[config.mk]
export PLATFORM = asap7
export DESIGN_NAME = lane_arbiter
export DESIGN_NICKNAME = d
export VERILOG_FILES = /design/src/rtl/lane_arbiter.sv
export SDC_FILE = /design/constraint.sdc
export NUM_CORES = 1
export LEC_CHECK = 0
export BUFFER_PORTS_ARGS = -buffer_cell BUFx4_ASAP7_75t_R
export CAP_MARGIN = 5
export CORE_MARGIN = 1.5
export CORE_UTILIZATION = 50
export CORNER = TC
export DETAILED_ROUTE_END_ITERATION = 7
export PLACE_DENSITY = 0.7
export SETUP_SLACK_MARGIN = 20.0
export SYNTH_ARGS = -nofsm -noshare
export SYNTH_HDL_FRONTEND = slang
export SYNTH_SLANG_ARGS = --single-unit
[constraint.sdc]
# times in ps, capacitances in fF
create_clock -name clk -period 390 [get_ports clk]
set_input_delay 78 -clock clk [delete_from_list [all_inputs] [get_ports clk]]
set_output_delay 78 -clock clk [all_outputs]
set_load 10 [all_outputs]
[src/rtl/lane_arbiter.sv]
// Two-lane occupancy arbiter: per-lane event FIFOs, round-robin grant, shared occupancy count.
// Define OCC_SAT_EN for a saturating count; by default the count wraps at 0 and MAX_COUNT.
module lane_arbiter #(
  parameter int unsigned FIFO_DEPTH = 4,
  parameter int unsigned COUNT_W    = 4,
  parameter int unsigned MAX_COUNT  = 15
) (
  input  logic               clk,
  input  logic               reset,
  input  logic               lane0_inc,
  input  logic               lane0_dec,
  input  logic               lane1_inc,
  input  logic               lane1_dec,
  output logic [COUNT_W-1:0] count,
  output logic               full,
  output logic               empty,
  output logic               busy,
  output logic               drop,
  output logic               ovf,
  output logic               unf
);

  localparam int unsigned PtrW = $clog2(FIFO_DEPTH);
  localparam logic [COUNT_W-1:0] MaxCnt   = COUNT_W'(MAX_COUNT);
  localparam logic [PtrW:0]      DepthOcc = (PtrW + 1)'(FIFO_DEPTH);
  localparam logic [PtrW-1:0]    PtrOne   = PtrW'(1);
  localparam logic [PtrW:0]      OccOne   = (PtrW + 1)'(1);
  localparam logic [COUNT_W-1:0] CntOne   = COUNT_W'(1);

  typedef enum logic {StLast0, StLast1} arb_state_e;

  arb_state_e state_q, state_d;

  logic [FIFO_DEPTH-1:0] mem_q    [2];
  logic [PtrW-1:0]       wr_ptr_q [2];
  logic [PtrW-1:0]       rd_ptr_q [2];
  logic [PtrW:0]         occ_q    [2];

  logic [1:0] push_req, push_val, push_ok, pop, not_empty, fifo_full, lost;
  logic       pop_val;

  logic [COUNT_W-1:0] count_q, count_d;
  logic               drop_q, ovf_q, ovf_d, unf_q, unf_d;

  // Simultaneous inc and dec on one lane cancel and never reach the FIFO.
  assign push_req = {lane1_inc ^ lane1_dec, lane0_inc ^ lane0_dec};
  assign push_val = {lane1_inc, lane0_inc};

  always_comb begin
    not_empty = '0;
    fifo_full = '0;
    push_ok   = '0;
    lost      = '0;
    for (int l = 0; l < 2; l++) begin
      not_empty[l] = (occ_q[l] != '0);
      fifo_full[l] = (occ_q[l] == DepthOcc);
      // A full FIFO still accepts a push when it is popped on the same edge.
      push_ok[l]   = push_req[l] && (!fifo_full[l] || pop[l]);
      lost[l]      = push_req[l] && fifo_full[l] && !pop[l];
    end
  end

  // Round-robin grant; on a tie the lane not served last wins.
  always_comb begin
    state_d = state_q;
    pop     = '0;
    if (&not_empty) begin
      if (state_q == StLast1) begin
        pop     = 2'b01;
        state_d = StLast0;
      end else begin
        pop     = 2'b10;
        state_d = StLast1;
      end
    end else if (not_empty[0]) begin
      pop     = 2'b01;
      state_d = StLast0;
    end else if (not_empty[1]) begin
      pop     = 2'b10;
      state_d = StLast1;
    end
  end

  assign pop_val = pop[1] ? mem_q[1][rd_ptr_q[1]] : mem_q[0][rd_ptr_q[0]];

  always_comb begin
    count_d = count_q;
    ovf_d   = 1'b0;
    unf_d   = 1'b0;
    if (|pop) begin
      if (pop_val) begin
        if (count_q == MaxCnt) begin
          ovf_d = 1'b1;
`ifdef OCC_SAT_EN
          count_d = count_q;
`else
          count_d = '0;
`endif
        end else begin
          count_d = count_q + CntOne;
        end
      end else begin
        if (count_q == '0) begin
          unf_d = 1'b1;
`ifdef OCC_SAT_EN
          count_d = '0;
`else
          count_d = MaxCnt;
`endif
        end else begin
          count_d = count_q - CntOne;
        end
      end
    end
  end

  always_ff @(posedge clk or posedge reset) begin
    if (reset) begin
      for (int l = 0; l < 2; l++) begin
        mem_q[l]    <= '0;
        wr_ptr_q[l] <= '0;
        rd_ptr_q[l] <= '0;
        occ_q[l]    <= '0;
      end
    end else begin
      for (int l = 0; l < 2; l++) begin
        if (push_ok[l]) begin
          mem_q[l][wr_ptr_q[l]] <= push_val[l];
          wr_ptr_q[l]           <= wr_ptr_q[l] + PtrOne;
        end
        if (pop[l]) begin
          rd_ptr_q[l] <= rd_ptr_q[l] + PtrOne;
        end
        if (push_ok[l] && !pop[l]) begin
          occ_q[l] <= occ_q[l] + OccOne;
        end else if (!push_ok[l] && pop[l]) begin
          occ_q[l] <= occ_q[l] - OccOne;
        end
      end
    end
  end

  always_ff @(posedge clk or posedge reset) begin
    if (reset) begin
      state_q <= StLast1;
    end else begin
      state_q <= state_d;
    end
  end

  always_ff @(posedge clk or posedge reset) begin
    if (reset) begin
      count_q <= '0;
      drop_q  <= 1'b0;
      ovf_q   <= 1'b0;
      unf_q   <= 1'b0;
    end else begin
      count_q <= count_d;
      drop_q  <= |lost;
      ovf_q   <= ovf_d;
      unf_q   <= unf_d;
    end
  end

  assign count = count_q;
  assign full  = (count_q == MaxCnt);
  assign empty = (count_q == '0);
  assign busy  = |not_empty;
  assign drop  = drop_q;
  assign ovf   = ovf_q;
  assign unf   = unf_q;

endmodule
======== Yosys cells after proc, flatten, opt, wreduce, memory -nomap -nowiden ========
Index checks and enable logic that the tools add are counted.
word-level totals
  bits in read-only memories .............. 0
  logic and storage cells ................. 96
  bits in registers ....................... 30
  memories ................................ 0
  bits in writable memories ............... 0
  bits in latches ......................... 0
  input port bits ......................... 6
operators by class
  multiply operators ...................... 0
  order comparisons ....................... 6
  equal/unequal tests ..................... 3
  div/mod/pow operators ................... 0
  reductions and logical operators ........ 30
  shift operators ......................... 0
  mux-type cells .......................... 32
  add/sub/neg operators ................... 10
  bitwise logic cells ..................... 2
operator list
  kind                                                                count
  2-to-1 mux 1 bit                                                    15
  logical AND 1 bit                                                   12
  less-than comparator 2 x 3 -> 1 bit (second input constant)         4
  2-to-1 mux 3 bit                                                    4
  2-to-1 mux 4 bit                                                    3
  nonzero test 3 bit                                                  3
  adder 2 x 1 -> 2 bit (second input constant)                        4
  bitwise mux 4 bit                                                   2
  2-to-1 mux 2 bit                                                    4
  adder 3 x 1 -> 3 bit (second input constant)                        2
  equality test 3 bit (second input constant)                         2
  logical NOT 1 bit                                                   6
  OR reduction 2 bit                                                  3
  subtractor 3 x 1 -> 3 bit (second input constant)                   2
  adder 4 x 1 -> 4 bit (second input constant)                        1
  binary-select mux 1 bit (select 2 bit)                              2
  demux 1 bit (select 2 bit)                                          2
  equality test 4 bit (second input constant)                         1
  greater-or-equal comparator 2 x 1 -> 1 bit (second input constant)  2
  logical NOT 4 bit                                                   1
  nonzero test 2 bit                                                  2
  subtractor 4 x 1 -> 4 bit (second input constant)                   1
  logical OR 1 bit                                                    2
  AND reduction 2 bit                                                 1
  XOR 1 bit                                                           2

======== Logic depth before layout (Yosys ltp) ========
Gate-level depths: netlist (run 1).
  word-level depth ........................ 10
  depth in mapped cells ................... 7
  mapped depth without buffers ............ 7

======== Worst setup path after synthesis (run 1) ========
Ideal clock, no wire load.
  kind .................................... reg-to-reg
  start ................................... reg occ_q[1] in the netlist's numbering
  end ..................................... reg count_q[2], in the netlist count[2]
  period minus slack after synthesis ...... 294.4 ps
  cell stages (with the launch flop) ...... 8
  path slack .............................. 95.6 ps
  required time ........................... 361.7 ps
  arrival time ............................ 266.1 ps
  cell sequence ........................... DFFASRHQNx1 -> NAND3x1 -> OA21x2 -> BUFx6f -> OR3x2 -> AND5x1 -> AO21x1 -> XNOR2x1
on the way
  cells in the longest elaborated chain, start to end .. 6
  elaborated cells on any way between the ends .. 8
ends and longest elaborated chain
  element                           line  source
  start: declaration                37    logic [PtrW:0] occ_q [2];
  start signal: indexed assignment  135   occ_q[l] <= occ_q[l] + OccOne;
  start signal: indexed assignment  137   occ_q[l] <= occ_q[l] - OccOne;
  nonzero test 3 bit (*)            55    not_empty[l] = (occ_q[l] != '0);
  2-to-1 mux 2 bit                  78    end else if (not_empty[1]) begin
  2-to-1 mux 2 bit                  75    end else if (not_empty[0]) begin
  2-to-1 mux 2 bit (*)              67    if (&not_empty) begin
  2-to-1 mux 1 bit                  84    assign pop_val = pop[1] ? mem_q[1][rd_ptr_q[1]] : mem_q[0][rd_ptr_q[0]];
  2-to-1 mux 4 bit                  91    if (pop_val) begin
  end signal: assignment            158   count_q <= count_d;
  end: declaration                  42    logic [COUNT_W-1:0] count_q, count_d;
Every way passes the cells marked *; elsewhere a longest branch is shown, timed or not.
A chain may end at the register's enable or synchronous reset.

======== Worst setup path in the final report (run 1) ========
  start ................................... reg occ_q[3] in the netlist's numbering
  end ..................................... out busy
on the way
  cells in the longest elaborated chain, start to end .. 2
ends and longest elaborated chain
  element             line  source
  nonzero test 3 bit  55
  OR reduction 2 bit  168   assign busy = |not_empty;
  end: declaration    17    output logic busy,
No other way between the ends.

==> results of run 1 <==
==> layout make-up <==
class / count / area (sq um) / area share, %
inverter: 27 / 1.20 / 4.00
tie: 30 / 1.31 / 4.39
timing repair buffer: 16 / 1.62 / 5.42
multi-input combinational: 109 / 12.1 / 40.4
clock inverter: 1 / 0.0729 / 0.244
sequential: 30 / 11.4 / 38.1
clock buffer: 7 / 0.773 / 2.59
tap: 50 / 1.46 / 4.88
==> placed cells by master, fill, tap and decap left out, drive strengths merged <==
| master | netlist | routed |
|---|---|---|
| AND2 | 6 | 6 |
| AND3 | 9 | 9 |
| AND4 | 3 | 3 |
| AND5 | 1 | 1 |
| AO21 | 4 | 4 |
| AOI21 | 3 | 3 |
| BUF | 1 | 23 |
| DFFASRHQN | 30 | 30 |
| INV | 27 | 28 |
| NAND2 | 17 | 17 |
| NAND3 | 1 | 1 |
| NOR2 | 6 | 6 |
| NOR3 | 2 | 2 |
| OA21 | 12 | 12 |
| OA211 | 5 | 5 |
| OAI21 | 4 | 4 |
| OAI22 | 1 | 1 |
| OR2 | 1 | 1 |
| OR3 | 10 | 10 |
| OR4 | 5 | 5 |
| TIEHI | 1 | 30 |
| XNOR2 | 15 | 15 |
| XOR2 | 4 | 4 |
==> logic make-up (layout without fill, tap and decap cells) <==
kind of cell / Yosys count / count (layout)
other cells: 1 / 30
flops: 30 / 30
xor+xnor: 19 / 19
compound gates: 29 / 29
buf+inv: 28 / 51
simple gates: 61 / 61
==> layer usage <==
| layer | GRT usage (%) | vias up | share of wire (%) |
|---|---|---|---|
| M1 | - | 618 | - |
| M4 | 2.07 | 11 | 6.8 |
| M2 | 10.7 | 899 | 39 |
| M5 | 1.76 | 0 | 2.9 |
| M7 | 0 | - | 0 |
| M3 | 9.86 | 64 | 51 |
| M6 | 0 | 0 | 0 |
==> sequential cells by signal, summed over array words and instances, names as in the netlist <==
register,count
occ_q,6
mem_q,8
unf,1
count,4
state_q,1
ovf,1
drop,1
rd_ptr_q,4
wr_ptr_q,4
==> worst max-delay path: stages (launching register included) <==
cell and delay [ps]:
DFFASRHQNx1 83, AND3x4 45, AND2x2 27, INVx2 18
BUFx4 39
==> report_power, final <==
group	leakage, nW	internal, mW	switching [mW]
Sequential	5.35	0.160	0.0557
Clock	1.03	0.0354	0.0326
Combinational	13.0	0.178	0.168
Total	19.4	0.374	0.256
==> worst max-delay path by stage <==
stage | cells past startpoint | end | start | slack (ps)
floorplan | 7 | count[2]$_DFFE_PP0P_ | occ_q[1]$_DFFE_PP0P_ | 96
global placement | 6 | count[2]$_DFFE_PP0P_ | occ_q[0]$_DFFE_PP0P_ | 91
detailed placement | 6 | count[2]$_DFFE_PP0P_ | occ_q[1]$_DFFE_PP0P_ | 88
CTS | 4 | busy | occ_q[3]$_DFFE_PP0P_ | 44
global route | 4 | busy | occ_q[3]$_DFFE_PP0P_ | 36
finish | 4 | busy | occ_q[3]$_DFFE_PP0P_ | 46
==> per-stage QoR <==
| step | util, % | cell area, sq um |
|---|---|---|
| 3_3_place_gp | 61.2 | 29.0 |
| 4_1_cts | 63.0 | 29.9 |
| 3_5_place_dp | 61.2 | 29.0 |
| 6_report | 63.0 | 29.9 |
| 2_1_floorplan | - | 26.1 |
| 5_1_grt | 63.0 | 29.9 |
==> run summary, run 1 <==
The run finished with clean final reports. Of all nets on the critical path, the largest fanout is 7. The run gives 260 as the total of fill cells in the finished design.

Standby leakage power: 19.4 nW. The synthesized design contains 30 register bits. The setup violation total in the final timing report was 0; the first-iteration detailed-routing DRC count was 34.

The slack of the worst reg-to-reg path is 88 ps, and the number of slew-limit violations in the final report is 0. The cell area power density works out to 21100 nW/um^2. The clock passes through at most 2 buffers. In this run, post-CTS repair resized a total of 0 instances. The simple-gate share of the synthesized area is 23.6%. After detailed routing, the average wire length per cell comes to 1.42 um. For this run, the leading register cell type out of synthesis is DFFASRHQNx1. Data on the critical path is required at its endpoint by 312 ps.

The worst register-to-register path ends at count[2]$_DFFE_PP0P_. The clock net in this run drives a total of 30 sinks. The synthesis warning total was 1. The number of global-route vias before repair was 1446. After routing, the total negative slack on setup checks comes to 0 ps. Across the run, the number of max-cap violations was 0. The clock latency at the later pin of the worst-skew pair is 52 ps, and the overall fraction of global-route tracks in use is 5.00%. The largest total area in the synthesized netlist belongs to DFFASRHQNx1. The logic depth of the worst register-to-register path was 6. Along the worst hold path, the cell count comes to 3.

Sequential cells were found to cover 45.8% of the synthesized design area. The post-DP HPWL was 308 um. Yosys instantiated no cell more often than DFFASRHQNx1. Detailed routing placed a total of 26 um of wire on M4.

Adder-cell area share of the yosys netlist: 0%. The design draws 630 uW. Counting tap cells, the placed design contains a total of 262 instances. The logs give 45.7 ps for the setup slack after layout and 16 for the I/O pin count. The peak supply drop is 4.04 mV, and the number of unique standard cell types used by synthesis is 28. The end point of the most critical hold path is mem_q[5]$_DFFE_PP0P_. The final hold slack was 51.4 ps; the share of flip-flops with an asynchronous set or reset was 100%. The final global-route overflow total came out at 0. 0 antenna diodes ended up in the layout.

By area the synthesized netlist is led by DFFASRHQNx1 46%, XNOR2x2 8.4%, NAND2x1 6.0%. The first-pass detailed-route iteration total was 2; the floorplan die area was 101 sq um. Setup repair after global routing left no endpoint under its margin. TritonCTS built the clock tree. The arrival time at the worst endpoint came out at 266 ps. The standard-cell row count is 25.

The worst path uses 88.3% of the clock period. A synthesized cell averages 0.148 sq um. The starting density of the core was 52.4%. STA classifies the critical path startpoint as a flip-flop. Post-CTS timing repair inserted 0 buffers for setup. Largest family of logic cells by synthesized area: simple AND/OR/NAND/NOR gates. Wires add up to 384 um. For the number of failing hold endpoints at the final stage, the log shows 0.

The cell count after synthesis is 168, and the minimum clock period is 344 ps. In this run the number of H-tree levels came out at 2. Entering global routing, the biggest net connects 18 pins. Of the total synthesized cell area, the portion taken by XOR and XNOR cells is 12.4%. The layout overhead on the synthesized area is 20.3%, and the worst slew margin relative to its limit is 53.3%. Excluding fillers, the count of instances in the completed layout stands at 270. The worst register-to-register path begins at occ_q[1]$_DFFE_PP0P_.

In the final routing, the length of wire on M2 measures 149 um. Clock-pin slew was measured on the worst setup and hold paths at 32 ps. Based on the critical path, the design can be clocked at up to 2.90 GHz. The synthesized netlist devotes 12.6% of its cell area to compound gates. The root buffer cell chosen for the clock tree is BUFx2. The fraction of post-synthesis cell area in the top cell type by area works out to 45.8%. The detailed-route vias per instance came out at 5.90.

Once detail routing completed, the nets flagged for antenna violations numbered 0. The startpoint identified for the worst hold timing path is lane0_inc. The endpoint kind of the worst setup timing path was an output pin. The mapped netlist covers 24.8 sq um.

For the number of nets at the end of the flow, the log shows 225. At the end of routability-driven placement, the weighted congestion stood at 0.533. The M3 layer wire length in the routed design was 197 um; the number of buffers inserted by hold repair at cts was 0.

Timing analysis after detailed placement gives a worst setup slack of 87.9 ps. The die boundary height was 10.0 um. The total vias in the final route came out at 1592. At the pin with the least slew margin, the transition time is 149 ps. The global-route wire length before repair was 646 um; the quantity of I/O buffers inserted on ports was 15.

Path class of the lowest-slack min-delay path: in2reg. The post-route clock skew is 4.75 ps. In the synthesized netlist, the cells that appear most often are 30 x DFFASRHQNx1, 26 x INVx1, 17 x NAND2x1. The count of unresolved DRC violations after routing is 0. In the final layout, the share of cells above drive strength 1 is 31.8%. For the standard cell core area, the log shows 47.4 sq um. The class of the most critical setup path is reg2out. Counting the buffers created by CTS gives 5. The die is 10.0 um wide.
Power figures use the tool's default switching activity.
==> run 2: changes to the inputs <==
--- a/config.mk
+++ b/config.mk
@@ -11,6 +11,7 @@
 export CORE_UTILIZATION = 50
 export CORNER = TC
 export DETAILED_ROUTE_END_ITERATION = 7
+export GPL_TIMING_DRIVEN = 0
 export PLACE_DENSITY = 0.7
 export SETUP_SLACK_MARGIN = 20.0
 export SYNTH_ARGS = -nofsm -noshare
==> run 2 against run 1 <==
  * Clock power down 3.7%
  * Global-route usage down 0.083 points
  * Routed wire length down 0.26%
  * First-iteration DRC count down 35%
  * Power up 0.77%
  * Sequential share of layout area about the same
==> run summary, run 2 (same netlist as run 1, synthesis figures left out) <==
The post-route clock period utilization is 88.3% (about the same), and the final global-route overflow total is 0 (unchanged). The standard-cell row count was 25 (unchanged). The detailed-route vias per instance was 5.90 (+0.13%); the relative contribution of combinational cells to total power was 55.7% (+0.8 points).

The slack of the worst reg-to-reg path is 82 ps (-6 ps). The tools report the largest net degree at the start of global routing as 31 (+13). The clock sink count was 30 (unchanged). Among all stages on the critical path, the largest delay is contributed by DFFASRHQNx1. In this run the worst setup path terminates at busy. For the final core area utilization, the log shows 63.1% (about the same). The tools report the total number of H-tree levels as 2 (unchanged). The number of failing hold endpoints at the final stage is 0 (unchanged).

The number of buffers inserted by hold repair at cts came out at 0 (unchanged). The total vias in the final route is 1594 (+0.13%), and the standby leakage power is 19.4 nW (+0.14%). For the setup violation total in the final timing report, the log shows 0 (unchanged).

The launch instance of the worst register-to-register path is occ_q[3]$_DFFE_PP0P_. The M4 capacity usage during global routing was 1.66% (-0.41 points); the logic depth of the worst register-to-register path was 7 (+1). The tools report the data required time at the worst endpoint as 312 ps (about the same). The tree is rooted in a BUFx2. The tools report the worst slew margin relative to its limit as 19.0% (-34 points).

The endpoint identified for the worst register-to-register timing path is count[2]$_DFFE_PP0P_. The first-iteration detailed-routing DRC count came out at 22 (-35%). The largest driver fanout on the critical path is 7 (unchanged). The number of antenna diodes was 0 (unchanged). Switching part of the total power: 40.3% (-0.35 points).

The die boundary height came out at 10.0 um (unchanged). The pin slew with the least headroom to its limit is 259 ps (+110 ps). The layout overhead on the synthesized area was 20.4% (about the same); the global-route wire length before repair was 649 um (+0.46%). The post-cts gate resize count was 0 (unchanged).

The signal on the critical path passes through AND3x4 > AND2x2 > INVx2 > BUFx4. The sum of routed wire length over all layers came out at 383 um (-0.26%). The M3 track demand over resource in global routing is 10.5% (+0.62 points).

mem_q holds more flip-flops than any other register. The logs give 47.4 sq um (unchanged) for the standard cell core area and 0.521 (-2.2%) for the placer congestion estimate. The path class of the lowest-slack min-delay path is in2reg. The run gives 266 ps (about the same) as the arrival time at the worst endpoint.

Detailed-route wire length per cell: 1.42 um (-0.26%). Kind of launch point of the worst setup path: a flip-flop. Post-CTS clock slew at the launch and capture registers of the worst setup and hold paths: 31 ps (-2 ps).

TritonCTS built the clock tree. For the floorplan die area, the log shows 101 sq um (unchanged). The logs give 34.0% (-0.3 points) for the part of the power in registers and 10.3% (-0.5 points) for the clock share of power. The class of the most critical setup path was reg2out.

Internal power component: 379 uW (+1.4%). The critical path starts at occ_q[3]$_DFFE_PP0P_. The run gives 51 ps (about the same) as the clock latency at the later pin of the worst-skew pair.

The top cell types in the final layout, fill and taps aside, are 30 x DFFASRHQNx1, 30 x TIEHIx1, 26 x INVx1, 17 x NAND2x1, 15 x BUFx4. The tools report the number of nets at the end of the flow as 225 (unchanged). The biggest cell delay along the critical path came out at 84 ps (about the same). The total CTS buffers was 5 (unchanged); the cell area power density was 21300 nW/um^2 (+0.67%). Switching power summed over all nets: 256 uW (-0.10%). The first-pass detailed-route iteration total is 2 (unchanged), and the peak supply drop is 3.68 mV (-8.8%). The die outline width was 10.0 um (unchanged); the number of antenna-violating nets in the routed design was 0 (unchanged). The starting density of the core is 52.4% (unchanged), and the highest achievable clock rate is 2.90 GHz (about the same). The number of flip-flops under the largest register name is 8 (unchanged). Setup repair after global routing left no endpoint under its margin. The logs give 5.25 ps (+0.501 ps) for the post-route clock skew and 9.90% (-0.78 points) for the M2 track utilization from global routing.

The layer flagged by global routing as most heavily used is M3. The run gives 16 (unchanged) as the I/O pin count. The tools report the max capacitance violation total as 0 (unchanged). The logs give 2 (unchanged) for the largest buffer count on any clock path and 1493 (+3.3%) for the number of global-route vias before repair.

The flow ran to the end, and the final reports show no timing, DRC or antenna violations. The post-DP HPWL was 299 um (-2.8%). The run gives 635 uW (+0.77%) as the post-layout total power.

The run gives 0 ps (unchanged) as the total negative slack. Post-CTS setup buffer count: 0 (unchanged). The ratio of cells with drive above 1 in the final layout is 31.8% (unchanged), and the minimum clock period is 344 ps (-0.0738 ps). For the overall fraction of global-route tracks in use, the log shows 4.92% (-0.083 points). The worst hold path begins at lane0_inc.

The tools report the number of slew-limit violations in the final report as 0 (unchanged). The largest registers in the layout are mem_q x8, occ_q x6. The quantity of I/O buffers inserted on ports was 15 (unchanged). The endpoint kind of the worst setup timing path is an output pin. The count of unresolved DRC violations after routing is 0 (unchanged).
run 2: metal layers:
layer	wire length, um	vias up
M7	0	-
M4	29	12
M1	-	618
M2	144	887
M6	0	0
M3	198	77
M5	11	0
run 2: final cells by class:
cell class | count | area, sq um
inverter | 27 | 1.20
tie | 30 | 1.31
clock buffer | 8 | 0.816
multi-input combinational | 109 | 12.1
fill | 279 | 17.5
buffer | 1 | 0.146
sequential | 30 | 11.4
timing repair buffer | 15 | 1.53
tap | 50 | 1.46
run 2: worst max-delay path, delay by kind of cell (launching register included):
kind          cells  cell delay [ps]
flops             1               84
buf+inv           2               57
simple gates      2               73
run 2: power groups by stage:
| stage | Sequential [mW] | Clock [mW] | Combinational [mW] |
|---|---|---|---|
| 6_report | 0.216 | 0.0655 | 0.354 |
| 5_1_grt | 0.220 | 0.0690 | 0.367 |
| 4_1_cts | 0.216 | 0.0659 | 0.354 |
| 3_5_place_dp | 0.220 | 0 | 0.352 |
| 3_3_place_gp | 0.218 | 0 | 0.349 |
| 2_1_floorplan | 0.213 | 0 | 0.313 |
run 2: through the flow:
| stage | instances | setup slack [ps] | hold WS, ps | cell area [sq um] |
|---|---|---|---|---|
| 2_1_floorplan | 197 | 95.6 | 58.3 | 26.1 |
| 3_3_place_gp | 262 | 85.2 | 60.5 | 29.1 |
| 3_5_place_dp | 262 | 83.6 | 60.5 | 29.1 |
| 4_1_cts | 270 | 45.0 | 53.1 | 29.9 |
| 5_1_grt | 270 | 37.1 | 52.1 | 29.9 |
| 6_report | 270 | 45.8 | 54.5 | 29.9 |
run 2: worst min path at each step:
stage                      endpoint  cells past startpoint
3_5_place_dp   mem_q[5]$_DFFE_PP0P_                      1
5_1_grt        mem_q[5]$_DFFE_PP0P_                      3
6_report       mem_q[5]$_DFFE_PP0P_                      3
2_1_floorplan  mem_q[1]$_DFFE_PP0P_                      1
3_3_place_gp   mem_q[5]$_DFFE_PP0P_                      1
4_1_cts        mem_q[5]$_DFFE_PP0P_                      3
